This run uses the IHP SG13G2 PDK with a modified .lib file. The gates' delay, capacitance and power values were changed, so the results differ from those of the original IHP SG13G2. The other PDK files (.lef, .gds, wire RC) are unchanged.

==> config.mk <==
export PLATFORM = ihp-sg13g2
export DESIGN_NAME = vertex_mac_acc
export DESIGN_NICKNAME = d
export VERILOG_FILES = /design/src/rtl/vertex_mac_acc.sv
export SDC_FILE = /design/constraint.sdc
export NUM_CORES = 1
export LEC_CHECK = 0
export BUFFER_PORTS_ARGS = -buffer_cell sg13g2_buf_2
export CORE_MARGIN = 20
export CORE_UTILIZATION = 60
export CTS_CLUSTER_SIZE = 5
export DETAILED_ROUTE_END_ITERATION = 12
export HOLD_SLACK_MARGIN = 0.12
export LIB_FILES = /design/modified/sg13g2_stdcell_typ_1p20V_25C.lib
export PLACE_DENSITY = 0.89
export SLEW_MARGIN = 30
export SYNTH_ARGS = -nofsm -noshare
export SYNTH_HDL_FRONTEND = slang
export SYNTH_SLANG_ARGS = --single-unit
==> constraint.sdc <==
create_clock -name clk -period 4.79 [get_ports clk]
set_input_delay 0.479 -clock clk [delete_from_list [all_inputs] [get_ports clk]]
set_output_delay 0.479 -clock clk [all_outputs]
set_load 0.01 [all_outputs]
==> src/rtl/vertex_mac_acc.sv <==
// Two-stage multiply/accumulate for one processing element. The design
// produces one saturating dot product per weight layer of a stream.
module vertex_mac_acc #(
  parameter int MULT_PER_PE = 4,
  parameter int FV_SIZE     = 8,
  parameter int ACC_W       = 32,
  parameter int LAYER_W     = 2
) (
  input  logic                           clk,
  input  logic                           reset,
  input  logic                           sos,
  input  logic                           eos,
  input  logic                           change,
  input  logic                           valid_in,
  input  logic [MULT_PER_PE*FV_SIZE-1:0] weight_in,
  input  logic [MULT_PER_PE*FV_SIZE-1:0] fv_in,
  output logic                           result_valid,
  output logic [ACC_W-1:0]               result_data,
  output logic [LAYER_W-1:0]             result_layer,
  output logic                           result_ovf,
  output logic                           done,
  output logic                           busy,
  output logic                           protocol_err
);

  // state | meaning
  // IDLE  | waiting for sos; stray beats are dropped and flagged
  // ACC   | accepting beats of the current stream
  typedef enum logic {IDLE, ACC} state_t;

  localparam int PROD_W = 2 * FV_SIZE;
  localparam int SUM_W  = PROD_W + $clog2(MULT_PER_PE) + 1;
  // Extra headroom so a beat sum wider than the accumulator still saturates.
  localparam int EXT_W  = ((ACC_W > SUM_W) ? ACC_W : SUM_W) + 1;
  localparam logic [ACC_W-1:0] ACC_MAX = '1;

  state_t              state;
  logic [PROD_W-1:0]   prod_q [MULT_PER_PE];
  logic                s1_valid;
  logic                s1_change;
  logic                s1_eos;
  logic [ACC_W-1:0]    acc;
  logic                ovf;
  logic [LAYER_W-1:0]  layer;

  logic                accept;
  logic [EXT_W-1:0]    sum_ext;
  logic [EXT_W-1:0]    total;
  logic                sat;
  logic [ACC_W-1:0]    beat_val;

  assign accept = valid_in && ((state == ACC) || sos);
  assign busy   = (state == ACC) || s1_valid || result_valid;

  always_comb begin
    sum_ext = '0;
    for (int i = 0; i < MULT_PER_PE; i++) begin
      sum_ext = sum_ext + EXT_W'(prod_q[i]);
    end
    total    = EXT_W'(acc) + sum_ext;
    sat      = total > EXT_W'(ACC_MAX);
    beat_val = sat ? ACC_MAX : total[ACC_W-1:0];
  end

  always_ff @(posedge clk) begin
    if (reset) begin
      state        <= IDLE;
      s1_valid     <= 1'b0;
      s1_change    <= 1'b0;
      s1_eos       <= 1'b0;
      acc          <= '0;
      ovf          <= 1'b0;
      layer        <= '0;
      result_valid <= 1'b0;
      result_data  <= '0;
      result_layer <= '0;
      result_ovf   <= 1'b0;
      done         <= 1'b0;
      protocol_err <= 1'b0;
      for (int i = 0; i < MULT_PER_PE; i++) prod_q[i] <= '0;
    end else begin
      protocol_err <= ((state == IDLE) && valid_in && !sos) ||
                      ((state == ACC) && sos) ||
                      (accept && eos && !change);

      s1_valid <= accept;
      if (accept) begin
        s1_change <= change;
        s1_eos    <= eos;
        for (int i = 0; i < MULT_PER_PE; i++) begin
          prod_q[i] <= PROD_W'(weight_in[i*FV_SIZE +: FV_SIZE]) *
                       PROD_W'(fv_in[i*FV_SIZE +: FV_SIZE]);
        end
      end

      result_valid <= 1'b0;
      done         <= 1'b0;
      if (s1_valid) begin
        if (s1_change || s1_eos) begin
          result_valid <= 1'b1;
          result_data  <= beat_val;
          result_layer <= layer;
          result_ovf   <= ovf | sat;
          done         <= s1_eos;
          acc          <= '0;
          ovf          <= 1'b0;
          layer        <= layer + LAYER_W'(1);
        end else begin
          acc <= beat_val;
          ovf <= ovf | sat;
        end
      end

      case (state)
        IDLE: begin
          if (sos) begin
            // Stage 1 can only hold a draining eos beat here, so clearing is safe.
            state <= (valid_in && eos) ? IDLE : ACC;
            acc   <= '0;
            ovf   <= 1'b0;
            layer <= '0;
          end
        end
        ACC: begin
          if (accept && eos) state <= IDLE;
        end
        default: state <= IDLE;
      endcase
    end
  end

endmodule

==> ihp-sg13g2_excerpts/config.mk <==
# Excerpt of ihp-sg13g2/config.mk
# The design's config.mk overrides what is set with ?=.
export DONT_USE_CELLS += \
sg13g2_lgcp_1 \
sg13g2_sighold \
sg13g2_slgcp_1 \
sg13g2_dfrbp_2
export IO_PLACER_V ?= Metal2
export IO_PLACER_H ?= Metal3
export MIN_ROUTING_LAYER    ?= Metal2
export MAX_ROUTING_LAYER    ?= Metal5
==> ihp-sg13g2_excerpts/tech.lef <==
# Excerpt of ihp-sg13g2/lef/sg13g2_tech.lef
LAYER Metal2
  TYPE ROUTING ;
  DIRECTION VERTICAL ;
  PITCH 0.48 ;
  WIDTH 0.20 ;
END Metal2
LAYER Metal3
  TYPE ROUTING ;
  DIRECTION HORIZONTAL ;
  PITCH 0.42 ;
  WIDTH 0.20 ;
END Metal3
LAYER Metal4
  TYPE ROUTING ;
  DIRECTION VERTICAL ;
  PITCH 0.48 ;
  WIDTH 0.20 ;
END Metal4
LAYER Metal5
  TYPE ROUTING ;
  DIRECTION HORIZONTAL ;
  PITCH 0.42 ;
  WIDTH 0.20 ;
END Metal5
# Excerpt of ihp-sg13g2/lef/sg13g2_stdcell.lef
SITE CoreSite
  CLASS CORE ;
  SIZE 0.48 BY 3.78 ;
END CoreSite
==> ihp-sg13g2_excerpts/setRC.tcl <==
# Excerpt of ihp-sg13g2/setRC.tcl
# Resistance in kohm and capacitance in pF, per um of wire. Final timing uses extracted values instead.
set_layer_rc -layer Metal2 -resistance 2.53519E-03 -capacitance 1.69121E-04
set_layer_rc -layer Metal3 -resistance 1.54329E-03 -capacitance 1.82832E-04
set_layer_rc -layer Metal4 -resistance 6.31424E-04 -capacitance 1.66454E-04
set_layer_rc -layer Metal5 -resistance 6.84051E-04 -capacitance 8.57431E-05
set_wire_rc -signal -resistance 2.07259E-03 -capacitance 1.73072E-04
set_wire_rc -clock -resistance 2.48603E-03 -capacitance 1.44812E-04
==> ihp-sg13g2_excerpts/modified/cells.lib <==
/* modified .lib (not the original values) */
/* Excerpt of the modified library that the flow read. Cells: for some kinds of gate, the type with
   the most total area after synthesis of the first run. It also covers part of the worst setup path
   after layout of the first run. Some of that path's arcs have their delay table, with only the
   index points near the path's slews and loads. The other tables are samples, cut to their first
   index points. Everything else is left out. */
/* /design/modified/sg13g2_stdcell_typ_1p20V_25C.lib (modified) */
library (sg13g2_stdcell_typ_1p20V_25C) {
  delay_model : table_lookup;
  capacitive_load_unit (1,pf);
  leakage_power_unit : "1pW";
  time_unit : "1ns";
  voltage_unit : "1V";
  nom_voltage : 1.2;
  power_lut_template (POWER_7x7ds1) {
    variable_1 : input_transition_time;
    variable_2 : total_output_net_capacitance;
  }
  lu_table_template (TIMING_DELAY_7x7ds1) {
    variable_1 : input_net_transition;
    variable_2 : total_output_net_capacitance;
  }
  power_lut_template (passive_POWER_7x1ds1) {
    variable_1 : input_transition_time;
  }
  cell (sg13g2_a21oi_1) {
    area : 9.072;
    cell_leakage_power : 68.6862;
    pin (Y) {
      direction : "output";
      function : "!((A1*A2)+B1)";
      max_capacitance : 0.3;
      timing () {
        related_pin : "A2";
        timing_sense : negative_unate;
        timing_type : combinational;
        cell_rise (TIMING_DELAY_7x7ds1) {
          index_1 ("0.0186, 0.0966");
          index_2 ("0.001, 0.0234, 0.039");
          values ( \
            "0.0368135, 0.124922, 0.185455", \
            "0.0556934, 0.147157, 0.207784" \
          );
        }
      }
    }
    pin (A1) {
      direction : "input";
      capacitance : 0.00274267;
      rise_capacitance : 0.00271719;
      fall_capacitance : 0.00276815;
    }
    pin (A2) {
      direction : "input";
      capacitance : 0.00277504;
      rise_capacitance : 0.0028172;
      fall_capacitance : 0.00273288;
    }
    pin (B1) {
      direction : "input";
      capacitance : 0.00261924;
      rise_capacitance : 0.00268341;
      fall_capacitance : 0.00255509;
    }
  }
  cell (sg13g2_and2_1) {
    area : 9.072;
    cell_leakage_power : 72.9333;
    pin (X) {
      direction : "output";
      function : "(A*B)";
      max_capacitance : 0.3;
    }
    pin (A) {
      direction : "input";
      capacitance : 0.0019832;
      rise_capacitance : 0.00198461;
      fall_capacitance : 0.00198178;
    }
    pin (B) {
      direction : "input";
      capacitance : 0.00197817;
      rise_capacitance : 0.00201981;
      fall_capacitance : 0.00193654;
    }
  }
  cell (sg13g2_and4_1) {
    area : 14.5152;
    pin (X) {
      direction : "output";
      function : "(A*B*C*D)";
      max_capacitance : 0.3;
      timing () {
        related_pin : "D";
        timing_sense : positive_unate;
        timing_type : combinational;
        cell_rise (TIMING_DELAY_7x7ds1) {
          index_1 ("0.0966, 0.174");
          index_2 ("0.001, 0.0234, 0.039");
          values ( \
            "0.12739, 0.190644, 0.225148", \
            "0.142992, 0.207041, 0.241536" \
          );
        }
      }
    }
    pin (A) {
      direction : "input";
      capacitance : 0.00184842;
      rise_capacitance : 0.00183799;
      fall_capacitance : 0.00185885;
    }
    pin (B) {
      direction : "input";
      capacitance : 0.00194672;
      rise_capacitance : 0.0019736;
      fall_capacitance : 0.00191982;
    }
    pin (C) {
      direction : "input";
      capacitance : 0.00194313;
      rise_capacitance : 0.00197728;
      fall_capacitance : 0.00190898;
    }
    pin (D) {
      direction : "input";
      capacitance : 0.00194934;
      rise_capacitance : 0.00199085;
      fall_capacitance : 0.00190782;
    }
  }
  cell (sg13g2_buf_1) {
    area : 7.2576;
    cell_leakage_power : 94.8726;
    pin (X) {
      direction : "output";
      function : "A";
      max_capacitance : 0.3;
      timing () {
        related_pin : "A";
        timing_sense : positive_unate;
        timing_type : combinational;
        cell_rise (TIMING_DELAY_7x7ds1) {
          index_1 ("0.0186, 0.0966, 0.174, 0.3294");
          index_2 ("0.0234, 0.039");
          values ( \
            "0.101477, 0.139824", \
            "0.131321, 0.16973", \
            "0.150286, 0.188622", \
            "0.17838, 0.216644" \
          );
        }
      }
    }
    pin (A) {
      direction : "input";
      capacitance : 0.00210495;
      rise_capacitance : 0.00213224;
      fall_capacitance : 0.00207767;
    }
  }
  cell (sg13g2_dfrbpq_1) {
    area : 48.9888;
    cell_leakage_power : 260.363;
    pin (Q) {
      direction : "output";
      function : "IQ";
      max_capacitance : 0.3;
      timing () {
        related_pin : "CLK";
        timing_sense : non_unate;
        timing_type : rising_edge;
        cell_rise (TIMING_DELAY_7x7ds1) {
          index_1 ("0.0186, 0.0966, 0.174");
          index_2 ("0.0234, 0.039, 0.0648");
          values ( \
            "0.172814, 0.2066, 0.262659", \
            "0.202568, 0.236445, 0.292224", \
            "0.222495, 0.256363, 0.312134" \
          );
        }
      }
    }
    pin (CLK) {
      direction : "input";
      capacitance : 0.00240962;
      rise_capacitance : 0.00258333;
      fall_capacitance : 0.00220696;
      internal_power () {
        rise_power (passive_POWER_7x1ds1) {
          index_1 ("0.0186, 0.0966, 0.174");
          values ( \
            "0.00673855, 0.0065029, 0.00651901" \
          );
        }
      }
    }
    pin (D) {
      direction : "input";
      capacitance : 0.00123507;
      rise_capacitance : 0.00122629;
      fall_capacitance : 0.00124386;
    }
    pin (RESET_B) {
      direction : "input";
      capacitance : 0.00442539;
      rise_capacitance : 0.00443403;
      fall_capacitance : 0.00441819;
    }
    ff (IQ,IQN) {
      clear : "RESET_B'";
      clocked_on : "CLK";
      next_state : "D";
    }
  }
  cell (sg13g2_inv_1) {
    area : 5.4432;
    cell_leakage_power : 34.0217;
    pin (Y) {
      direction : "output";
      function : "!(A)";
      max_capacitance : 0.3;
      timing () {
        related_pin : "A";
        timing_sense : negative_unate;
        timing_type : combinational;
        cell_rise (TIMING_DELAY_7x7ds1) {
          index_1 ("0.0186, 0.0966, 0.174");
          index_2 ("0.001, 0.0234, 0.039");
          values ( \
            "0.0135727, 0.056032, 0.0845704", \
            "0.02629, 0.0840701, 0.113746", \
            "0.0326431, 0.10628, 0.139416" \
          );
        }
      }
    }
    pin (A) {
      direction : "input";
      capacitance : 0.00306817;
      rise_capacitance : 0.00312354;
      fall_capacitance : 0.00301281;
    }
  }
  cell (sg13g2_mux2_1) {
    area : 18.144;
    cell_leakage_power : 201.998;
    pin (X) {
      direction : "output";
      function : "(!S*A0)+(S*A1)";
      max_capacitance : 0.3;
      timing () {
        related_pin : "A0";
        timing_sense : positive_unate;
        timing_type : combinational;
        cell_rise (TIMING_DELAY_7x7ds1) {
          index_1 ("0.0186, 0.0966");
          index_2 ("0.001, 0.0234, 0.039");
          values ( \
            "0.0513233, 0.0972002, 0.126037", \
            "0.0743939, 0.120487, 0.149386" \
          );
        }
      }
    }
    pin (A0) {
      direction : "input";
      capacitance : 0.00286397;
      rise_capacitance : 0.0029077;
      fall_capacitance : 0.00282022;
    }
    pin (A1) {
      direction : "input";
      capacitance : 0.00297115;
      rise_capacitance : 0.00301471;
      fall_capacitance : 0.00292759;
    }
    pin (S) {
      direction : "input";
      capacitance : 0.00520182;
      rise_capacitance : 0.00524949;
      fall_capacitance : 0.00515415;
    }
  }
  cell (sg13g2_nand2_1) {
    area : 7.2576;
    cell_leakage_power : 35.7481;
    pin (Y) {
      direction : "output";
      function : "!(A*B)";
      max_capacitance : 0.3;
      internal_power () {
        related_pin : "B";
        rise_power (POWER_7x7ds1) {
          index_1 ("0.0186, 0.0966");
          index_2 ("0.001, 0.0234");
          values ( \
            "0.00168797, 0.00181564", \
            "0.00155596, 0.00169785" \
          );
        }
      }
    }
    pin (A) {
      direction : "input";
      capacitance : 0.00317452;
      rise_capacitance : 0.0032204;
      fall_capacitance : 0.00312864;
    }
    pin (B) {
      direction : "input";
      capacitance : 0.00327593;
      rise_capacitance : 0.00340563;
      fall_capacitance : 0.00314622;
    }
  }
  cell (sg13g2_nand3_1) {
    area : 9.072;
    pin (Y) {
      direction : "output";
      function : "!(A*B*C)";
      max_capacitance : 0.3;
      timing () {
        related_pin : "B";
        timing_sense : negative_unate;
        timing_type : combinational;
        cell_fall (TIMING_DELAY_7x7ds1) {
          index_1 ("0.0186, 0.0966");
          index_2 ("0.001, 0.0234");
          values ( \
            "0.0442513, 0.156574", \
            "0.0658197, 0.185144" \
          );
        }
      }
    }
    pin (A) {
      direction : "input";
      capacitance : 0.00316775;
      rise_capacitance : 0.00320731;
      fall_capacitance : 0.00312818;
    }
    pin (B) {
      direction : "input";
      capacitance : 0.00331044;
      rise_capacitance : 0.0034264;
      fall_capacitance : 0.00319448;
    }
    pin (C) {
      direction : "input";
      capacitance : 0.00327709;
      rise_capacitance : 0.00341028;
      fall_capacitance : 0.0031439;
    }
  }
  cell (sg13g2_nor2_1) {
    area : 7.2576;
    cell_leakage_power : 65.5096;
    pin (Y) {
      direction : "output";
      function : "!(A+B)";
      max_capacitance : 0.3;
    }
    pin (A) {
      direction : "input";
      capacitance : 0.00285824;
      rise_capacitance : 0.00283145;
      fall_capacitance : 0.00288503;
    }
    pin (B) {
      direction : "input";
      capacitance : 0.00274392;
      rise_capacitance : 0.0028132;
      fall_capacitance : 0.00267462;
    }
  }
  cell (sg13g2_nor3_2) {
    area : 16.3296;
    pin (Y) {
      direction : "output";
      function : "!(A+B+C)";
      max_capacitance : 0.6;
      timing () {
        related_pin : "B";
        timing_sense : negative_unate;
        timing_type : combinational;
        cell_rise (TIMING_DELAY_7x7ds1) {
          index_1 ("0.0966, 0.174");
          index_2 ("0.001, 0.0468");
          values ( \
            "0.0803192, 0.268639", \
            "0.0934245, 0.292208" \
          );
        }
      }
    }
    pin (A) {
      direction : "input";
      capacitance : 0.00541411;
      rise_capacitance : 0.00535228;
      fall_capacitance : 0.00547594;
    }
    pin (B) {
      direction : "input";
      capacitance : 0.00540669;
      rise_capacitance : 0.00540514;
      fall_capacitance : 0.00540823;
    }
    pin (C) {
      direction : "input";
      capacitance : 0.00523754;
      rise_capacitance : 0.00539856;
      fall_capacitance : 0.00507651;
    }
  }
  cell (sg13g2_o21ai_1) {
    area : 9.072;
    cell_leakage_power : 106.378;
    pin (Y) {
      direction : "output";
      function : "!((A1+A2)*B1)";
      max_capacitance : 0.3;
      timing () {
        related_pin : "A1";
        timing_sense : negative_unate;
        timing_type : combinational;
        cell_fall (TIMING_DELAY_7x7ds1) {
          index_1 ("0.0186, 0.0966");
          index_2 ("0.001, 0.0234");
          values ( \
            "0.0342936, 0.104624", \
            "0.054177, 0.130651" \
          );
        }
      }
    }
    pin (A1) {
      direction : "input";
      capacitance : 0.00333783;
      rise_capacitance : 0.00342954;
      fall_capacitance : 0.00324613;
    }
    pin (A2) {
      direction : "input";
      capacitance : 0.00330719;
      rise_capacitance : 0.00349226;
      fall_capacitance : 0.00312212;
    }
    pin (B1) {
      direction : "input";
      capacitance : 0.00317753;
      rise_capacitance : 0.00326662;
      fall_capacitance : 0.00308844;
    }
  }
  cell (sg13g2_or2_1) {
    area : 9.072;
    cell_leakage_power : 48.2559;
    pin (X) {
      direction : "output";
      function : "(A+B)";
      max_capacitance : 0.3;
      timing () {
        related_pin : "A";
        timing_sense : positive_unate;
        timing_type : combinational;
        cell_rise (TIMING_DELAY_7x7ds1) {
          index_1 ("0.0186, 0.0966");
          index_2 ("0.001, 0.0234, 0.039");
          values ( \
            "0.0332564, 0.0721812, 0.0978067", \
            "0.0551829, 0.0944165, 0.120073" \
          );
        }
      }
    }
    pin (A) {
      direction : "input";
      capacitance : 0.001975;
      rise_capacitance : 0.00196744;
      fall_capacitance : 0.00198255;
    }
    pin (B) {
      direction : "input";
      capacitance : 0.0018377;
      rise_capacitance : 0.00187917;
      fall_capacitance : 0.00179622;
    }
  }
  cell (sg13g2_tiehi) {
    area : 7.2576;
    cell_leakage_power : 26.7104;
    pin (L_HI) {
      direction : "output";
      function : "1";
    }
  }
  cell (sg13g2_xnor2_1) {
    area : 14.5152;
    cell_leakage_power : 155.814;
    pin (Y) {
      direction : "output";
      function : "!(A^B)";
      max_capacitance : 0.3;
      timing () {
        related_pin : "B";
        timing_sense : non_unate;
        timing_type : combinational;
        cell_fall (TIMING_DELAY_7x7ds1) {
          index_1 ("0.0966, 0.174, 0.3294");
          index_2 ("0.001, 0.0234");
          values ( \
            "0.0655047, 0.16836", \
            "0.0808232, 0.198542", \
            "0.100591, 0.248348" \
          );
        }
      }
      internal_power () {
        related_pin : "B";
        rise_power (POWER_7x7ds1) {
          index_1 ("0.0186, 0.0966");
          index_2 ("0.001, 0.0234");
          values ( \
            "0.00429552, 0.00427766", \
            "0.00411343, 0.00419856" \
          );
        }
      }
    }
    pin (A) {
      direction : "input";
      capacitance : 0.00528448;
      rise_capacitance : 0.00531568;
      fall_capacitance : 0.00525328;
    }
    pin (B) {
      direction : "input";
      capacitance : 0.00478301;
      rise_capacitance : 0.00480303;
      fall_capacitance : 0.00476299;
    }
  }
}
# results with the modified .lib
==> Cells and area after synthesis of the first run, for the excerpt's cell types <==
{ "synth_cell_usage": {"columns": ["cell_type", "n", "total_area_um2"], "rows": [
  ["dfrbpq_1", 141, 6907.4],
  ["xnor2_1", 322, 4673.9],
  ["nand2_1", 490, 3556.2],
  ["o21ai_1", 271, 2458.5],
  ["a21oi_1", 247, 2240.8],
  ["nor2_1", 291, 2112.0],
  ["buf_1", 247, 1792.6],
  ["and2_1", 105, 952.6],
  ["nand3_1", 76, 689.5],
  ["or2_1", 71, 644.1],
  ["inv_1", 112, 609.6],
  ["mux2_1", 14, 254.0],
  ["and4_1", 6, 87.1],
  ["nor3_2", 3, 49.0],
  ["tiehi", 1, 7.3],
  ["types not in the excerpt (22)", 764, 8942.8],
  ["all cells", 3161, 35977.4]
]} }

==> Worst setup path after layout of the first run, arc by arc <==
With extracted wires. A load is pins plus wire; the timer also models wire resistance, so a delay can differ from the table's value at that load.
{ "layout_path_start": {"path_type": "reg2reg", "launch_clock_arrival_ns": 0.3063} }
{ "layout_path_arcs": {"columns": ["cell_type", "pins", "edge_in_out", "input_wire_delay_ns", "input_transition_ns", "load_cap_pF", "cell_delay_ns"], "rows": [
  ["dfrbpq_1", "CLK->Q", "rise->rise", 0.0000, 0.0204, 0.0484, 0.2271],
  ["xor2_1", "A->X", "rise->rise", 0.0015, 0.1568, 0.0113, 0.1832],
  ["xnor2_1", "A->Y", "rise->rise", 0.0000, 0.1213, 0.0063, 0.1234],
  ["xnor2_1", "B->Y", "rise->rise", 0.0001, 0.0865, 0.0300, 0.2416],
  ["xnor2_1", "B->Y", "rise->rise", 0.0005, 0.2599, 0.0057, 0.1485],
  ["xnor2_1", "B->Y", "rise->rise", 0.0000, 0.1084, 0.0149, 0.1621],
  ["xnor2_1", "B->Y", "rise->fall", 0.0001, 0.1584, 0.0126, 0.1372],
  ["nor3_2", "B->Y", "fall->rise", 0.0001, 0.1095, 0.0237, 0.1765],
  ["nand2_1", "B->Y", "rise->fall", 0.0005, 0.1646, 0.0034, 0.0706],
  ["nor4_1", "D->Y", "fall->rise", 0.0000, 0.0504, 0.0081, 0.1499],
  ["nor2_1", "B->Y", "rise->fall", 0.0001, 0.1716, 0.0121, 0.0928],
  ["a21oi_1", "A1->Y", "fall->rise", 0.0002, 0.0663, 0.0098, 0.0777],
  ["o21ai_1", "A1->Y", "rise->fall", 0.0001, 0.0718, 0.0181, 0.1046],
  ["nor3_1", "C->Y", "fall->rise", 0.0001, 0.0910, 0.0109, 0.1518],
  ["and2_1", "B->X", "rise->rise", 0.0001, 0.1562, 0.0085, 0.1076],
  ["buf_1", "A->X", "rise->rise", 0.0001, 0.0369, 0.0375, 0.1430],
  ["buf_1", "A->X", "rise->rise", 0.0002, 0.1389, 0.0280, 0.1528],
  ["and4_1", "D->X", "rise->rise", 0.0002, 0.1059, 0.0179, 0.1769],
  ["and2_1", "B->X", "rise->rise", 0.0001, 0.0731, 0.0103, 0.0922],
  ["nand3_1", "B->Y", "rise->fall", 0.0001, 0.0414, 0.0083, 0.0877],
  ["a21oi_1", "A2->Y", "fall->rise", 0.0002, 0.0783, 0.0031, 0.0599],
  ["nor3_1", "B->Y", "rise->fall", 0.0000, 0.0424, 0.0030, 0.0368]
]} }
{ "layout_path_end": {"arrival_ns": 3.2142, "required_ns": 5.0020, "path_slack_ns": 1.7878} }

# results with the modified .lib
==> reports/metrics.cfg, run 1 <==
[status]
status=finished, violations left
violations=max-fanout violations

[critical_path]
crit_family=simple AND/OR/NAND/NOR gates
worstReg2RegStart=prod_q[2][15]
crit_top_cell=xnor2_1
crit_chain=xor2_1 -> xnor2_1 -> xnor2_1 -> xnor2_1 -> xnor2_1 -> xnor2_1 -> nor3_2 -> nand2_1 -> nor4_1 -> nor2_1 -> a21oi_1 -> o21ai_1 -> nor3_1 -> and2_1 -> buf_1 -> buf_1 -> and4_1 -> and2_1 -> nand3_1 -> a21oi_1 -> nor3_1
criticalPathCategory=reg2reg
r2r-end=acc[27]
r2r_slack_ns=1.79
worst-r2r-cell-count=21
startpoint=prod_q[2][15]
critical-path-slowest-cell=xnor2_1
path_buf_inv=2
worst_setup_path_start_kind=flip-flop
critical_path.max_fanout=8
cp-end-kind=flip-flop
cp_data_arrival_time_ns=3.21
crit_path_max_incr_delay_ns=0.24
cp_data_required_time_ns=5.00

[cts]
clock_sinks=141
cts.htree.levels=5
cts_resized=0
cts-hold-fix-buffers=0
cts_tree=done
numCtsBuffers=49
cts_root_buffer=buf_8
clk_latency_ns=0.31
clk_pin_slew_ns=0.02
cts_buffer_depth=3
cts_setup_buffers=0

[global_route]
antenna_found_initial=0
grt_max_degree=17
grt_usage_pct=11.41
overflow=0
grt_first_pass_wirelength_mm=117.0
grt_pass1_vias=19429

[yosys]
synth_cell_type_count=37
synth_comb_area_leader=simple AND/OR/NAND/NOR gates
synth-simple-area-share_pct=32.16
synth-seq-cells=141
ys_top_cells_by_area=dfrbpq_1, xnor2_1, nand2_1
ys.warnings.count=1
synthesis.area_mm2=0.03598
synth_compound_area_share_pct=19.54
synth-seq-area-share_pct=19.20
netlist_instances=3161
syn_avg_cell_area_um2=11.38
yosysTopAreaCell=dfrbpq_1
synth_top_area_share_pct=19.20
synth.mux.area_fraction_pct=0.7060
synth_xor_area_share_pct=17.83

[sta]
max_slew.worst_pin.slew_ns=0.5510
fmax_mhz=333.1
min_period_ns=3.002
hold_viol=0
drv_slew=0
skew_ns=0.007063
whs_ns=0.2156
relSlewSlack_pct=78.02
fin_crit_sh_pct=62.68
rsz0062_at_grt=no
setup_viol=0
fanout_violations=1
fin_tns_setup_ns=0

[die]
die_width_um=284.9
rows=64
floorplan.initialDensity_pct=60.87
io_pins=109
nWellTaps=0
die_area_mm2=0.08116
core_mm2=0.05911
die_h_um=284.9

[route]
wl_per_cell_um=22.01
vias=20708
via_per_inst=6.348
drc=0
drt_iter0_markers=1521
wirelength_mm=71.80
first_pass_iters=5
drtAntennaViolNets=0

[power_and_ir_drop]
cellLeakagePower_nw=815.5
power_density_mw_per_mm2=113.8
comb_power_share_pct=51.0
ir_worst_vdd_v=0.002559
switchingPower_mw=2.033
power_frac_clock_pct=22.1
seq_power_share_pct=26.9
power_mw=4.271
p_sw_share_pct=47.61
intPower_mw=2.237

[layout]
final_cell_mix=nand2_1, xnor2_1, nor2_1
seqCellArea_mm2=0.006907
n_antenna_cell=0
final_common_cell=nand2_1
fill_cells=3118
fin_util_pct=63.47
layout.nets=3321
multiInputGateArea_mm2=0.02527
drive_gt1_share_pct=5.702
area_growth_pct=4.271

[hold_path]
hold_path_end=result_data[18]
min_from=result_data[18]
worstHoldPathCells=2
hp-class=reg2reg

[placed_design]
io_buffers=108
gp_congestion=0.5241
dp_hpwl_mm=58.49

[flow_run]
drv_cap=0

==> stage by stage <==
step | instances | setup slack, ns | cell area [µm²]
after floorplan | 3301 | 2.078 | 37000
after CTS | 3262 | 1.826 | 37520
after global routing | 3262 | 1.549 | 37520
after detailed placement | 3200 | 1.549 | 35890
final | 3262 | 1.788 | 37520
after global placement | 3200 | 1.758 | 35890
==> worst register-to-register path: stages, from the launching register on <==
cell and delay [ns]:
dfrbpq_1 0.23, xor2_1 0.18, xnor2_1 0.12, xnor2_1 0.24, xnor2_1 0.15, xnor2_1 0.16
xnor2_1 0.14, nor3_2 0.18, nand2_1 0.07, nor4_1 0.15, nor2_1 0.09, a21oi_1 0.08
o21ai_1 0.10, nor3_1 0.15, and2_1 0.11, buf_1 0.14, buf_1 0.15, and4_1 0.18
and2_1 0.09, nand3_1 0.09, a21oi_1 0.06, nor3_1 0.04
==> Yosys cell counts <==
| cell type | number |
|---|---|
| dfrbpq_1 | 141 |
| a21oi_1 | 247 |
| nand2_1 | 490 |
| nand3b_1 | 8 |
| a221oi_1 | 56 |
| buf_16 | 1 |
| o21ai_1 | 271 |
| and3_1 | 33 |
| a21o_1 | 65 |
| nand2b_2 | 1 |
| xor2_1 | 120 |
| or4_1 | 1 |
| nor3_1 | 113 |
| tiehi | 1 |
| nand4_1 | 28 |
| nand2_2 | 4 |
| buf_1 | 247 |
| nor4_2 | 1 |
| a21oi_2 | 5 |
| buf_8 | 12 |
| nor2_1 | 291 |
| and4_1 | 6 |
| buf_4 | 27 |
| mux2_1 | 14 |
| inv_1 | 112 |
| and2_1 | 105 |
| buf_2 | 74 |
| nor4_1 | 16 |
| or3_1 | 19 |
| nor2b_1 | 58 |
| nor2_2 | 2 |
| nor3_2 | 3 |
| xnor2_1 | 322 |
| nand2b_1 | 63 |
| nand3_1 | 76 |
| or2_1 | 71 |
| a22oi_1 | 57 |
==> final cells by class <==
cell class / instances / share of cell area (%)
sequential: 141 / 18.41
timing repair buffer: 260 / 5.552
multi-input combinational: 2546 / 67.36
inverter: 112 / 1.625
clock buffer: 62 / 4.324
tie: 141 / 2.728
==> layer usage <==
layer	vias to the layer above	wire length [µm]	track usage [%]
Metal2	9261	38140	30.42
Metal5	-	85	0
Metal4	11	5283	0.8913
Metal3	929	28290	16.03
Metal1	10507	-	-
==> flip-flops by register name, indices dropped and copies added (netlist names) <==
| register | count |
|---|---|
| acc | 32 |
| done | 1 |
| layer | 2 |
| ovf | 1 |
| prod_q | 64 |
| protocol_err | 1 |
| result_data | 32 |
| result_layer | 2 |
| result_ovf | 1 |
| result_valid | 1 |
| s1_change | 1 |
| s1_eos | 1 |
| s1_valid | 1 |
| state | 1 |
==> kinds of logic (layout without fill, tap and decap cells) <==
logic type / count (synthesis) / after routing
AOI/OAI and AO/OA: 701 / 701
xor gates and xnor gates: 442 / 442
buffers and inverters: 473 / 434
DFF: 141 / 141
muxes: 14 / 14
other: 1 / 141
and+or+nand+nor: 1389 / 1389
==> power by group through the flow <==
| stage | Clock [mW] | Sequential [mW] | Combinational (mW) |
|---|---|---|---|
| final | 0.945 | 1.15 | 2.18 |
| after global routing | 0.997 | 1.16 | 2.43 |
| after CTS | 0.944 | 1.15 | 2.13 |
| after detailed placement | 0 | 1.15 | 2.11 |
| after global placement | 0 | 1.15 | 1.98 |
| after floorplan | 0 | 1.09 | 1.77 |
==> worst max-delay path by stage <==
stage,end,cells past startpoint
after global routing,prod_q[1][14],23
after detailed placement,prod_q[1][14],23
after CTS,acc[27],21
final,acc[27],21
after global placement,prod_q[1][14],23
after floorplan,prod_q[1][14],23
(Power assumes the default switching activity.)
==> run 2, diff against run 1 <==
CORE_UTILIZATION = 59   (was 60)
PLACE_DENSITY = 0.91   (was 0.89)
clock period = 2.63 ns   (was 4.79 ns; I/O delays follow)
# results with the modified .lib
==> reports/metrics.cfg, run 2 (synthesized netlist as in run 1, its figures left out) <==
[critical_path]
r2r_slack_ns=0.08  ; -1.71 ns
crit_end=result_data[17]
startpoint=prod_q[2][3]
worst_setup_path_start_kind=flip-flop
cp-end-kind=flip-flop
cp_data_required_time_ns=2.85  ; -2.15 ns
r2r-end=result_data[17]
crit_path_max_incr_delay_ns=0.20  ; -0.04 ns
criticalPathCategory=reg2reg
critical_path.max_fanout=4  ; -4
crit_top_cell=buf_1
worstReg2RegStart=prod_q[2][3]
cp_data_arrival_time_ns=2.76  ; -0.45 ns
critical-path-slowest-cell=dfrbpq_1
worst-r2r-cell-count=28  ; +33%

[route]
drtAntennaViolNets=0  ; unchanged
first_pass_iters=5  ; unchanged
vias=20611  ; -0.47%
wl_per_cell_um=20.95  ; -4.8%
via_per_inst=6.156  ; -3.0%
drt_iter0_markers=1241  ; -18%
drc=0  ; unchanged
wirelength_mm=70.15  ; -2.3%

[die]
die_area_mm2=0.08234  ; +1.5%
die_width_um=286.9  ; +0.72%
io_pins=109  ; unchanged
die_h_um=286.9  ; +0.72%
floorplan.initialDensity_pct=60.28  ; -0.59 points
core_mm2=0.05969  ; +0.98%
rows=64  ; unchanged
nWellTaps=0  ; unchanged

[global_route]
overflow=0  ; unchanged
grt_first_pass_wirelength_mm=113.2  ; -3.2%
antenna_found_initial=0  ; unchanged
grt_pass1_vias=19222  ; -1.1%
grt_usage_pct=10.89  ; -0.52 points
grt_max_degree=17  ; unchanged

[sta]
rsz0062_at_grt=yes
min_period_ns=2.547  ; -0.4549 ns
fmax_mhz=392.6  ; +18%
skew_ns=0.01138  ; +0.004321 ns
drv_slew=0  ; unchanged
setup_viol=0  ; unchanged
worst_slack_ns=0.08269  ; -1.705 ns
fanout_violations=1  ; unchanged
relSlewSlack_pct=80.72  ; +2.7 points
max_slew.worst_pin.slew_ns=0.4833  ; -0.06769 ns
fin_crit_sh_pct=96.86  ; +34 points
hold_viol=0  ; unchanged

[cts]
cts_tree=done
clk_latency_ns=0.31  ; about the same
clk_pin_slew_ns=0.02  ; about the same
cts.htree.levels=5  ; unchanged
clock_sinks=141  ; unchanged
cts_buffer_depth=3  ; unchanged
cts_root_buffer=buf_8
numCtsBuffers=49  ; unchanged

[flow_run]
drv_cap=0  ; unchanged

[power_and_ir_drop]
power_density_mw_per_mm2=203.9  ; +79%
cellLeakagePower_nw=816.0  ; about the same
ir_worst_vdd_v=0.01452  ; +470%

[layout]
area_growth_pct=6.420
fin_util_pct=64.15  ; +0.68 points
regMostFlops=prod_q
final_cell_mix=nand2_1, xnor2_1, nor2_1
largest_reg_flops=64  ; unchanged
drive_gt1_share_pct=6.213  ; +0.51 points
layout.nets=3407  ; +2.6%
top_regs=prod_q (64), acc (32), result_data (32)
fill_cells=3155  ; +1.2%
n_antenna_cell=0  ; unchanged
final_common_cell=nand2_1

[placed_design]
dp_slack_ns=-0.01726  ; -1.566 ns
io_buffers=108  ; unchanged
dp_hpwl_mm=55.14  ; -5.7%
gp_congestion=0.5087  ; -2.9%

[status]
violations=max-fanout violations
status=finished, violations left

[hold_path]
hp-class=reg2reg

-- run 2: cell count changes in the layout (fill, tap and decap cells not counted), sizes merged --
cell | before | now
buf | 322 | 403
dlygate4sd3 | 0 | 5
-- run 2: critical path: cells and delay by family (launching register included) --
kind | cells | cell delay, ns
buf+inv | 12 | 0.85
simple gates | 9 | 0.73
compound gates | 5 | 0.41
xor+xnor | 2 | 0.28
flops | 1 | 0.20
-- run 2: routing by layer --
metal | part of all wire, % | wire length, µm | track usage [%] | vias up
Metal1 | - | - | - | 10670
Metal5 | 0.080 | 56 | 0 | -
Metal2 | 53 | 37130 | 28.28 | 9184
Metal3 | 40 | 28410 | 16.14 | 745
Metal4 | 6.5 | 4553 | 0.4515 | 12
-- run 2: stage by stage --
| step | TNS (ns) | cell area (µm²) | hold slack (ns) | power (mW) | cells |
|---|---|---|---|---|---|
| CTS | 0 | 38000 | 0.1226 | 7.678 | 3316 |
| global placement | 0 | 36310 | 0.2054 | 5.803 | 3250 |
| finish | 0 | 38290 | 0.2153 | 7.809 | 3348 |
| global route | -1.562 | 38290 | 0.2208 | 8.449 | 3348 |
| detailed placement | -0.03256 | 36310 | 0.2126 | 5.924 | 3250 |
| floorplan | 0 | 37000 | 0.1959 | 5.195 | 3301 |
-- run 2: repair_timing --
action / CTS / global route
setup endpoints to repair: 0 / 68
hold buffers: 4 / 1
setup buffers: 0 / 31
gates resized for setup: 0 / 11
endpoints found under the hold margin: 5 / 1
-- run 2: layout make-up --
| class | count | area (µm²) | area share, % |
|---|---|---|---|
| flip-flops and latches | 141 | 6911 | 18.05 |
| clock buffers | 62 | 1622 | 4.236 |
| repair buffers | 346 | 2809 | 7.335 |
| multi-input cells | 2546 | 25310 | 66.11 |
| inverters | 112 | 609.6 | 1.592 |
| tie cells | 141 | 1023 | 2.673 |
-- run 2: how the worst min path moves through the flow --
stage,startpoint,end,depth (start not counted)
6_report,result_data[18],result_data[18],2
5_1_grt,result_data[25],result_data[25],2
4_1_cts,sos,protocol_err,3
3_5_place_dp,acc[19],acc[19],2
3_3_place_gp,ovf,ovf,2
2_1_floorplan,ovf,ovf,2
-- run 2: where the power goes --
part           internal, mW  switching [mW]  total [mW]
clock network         0.946           0.768        1.71
registers              1.93           0.154        2.09
logic                  1.25            2.76        4.01
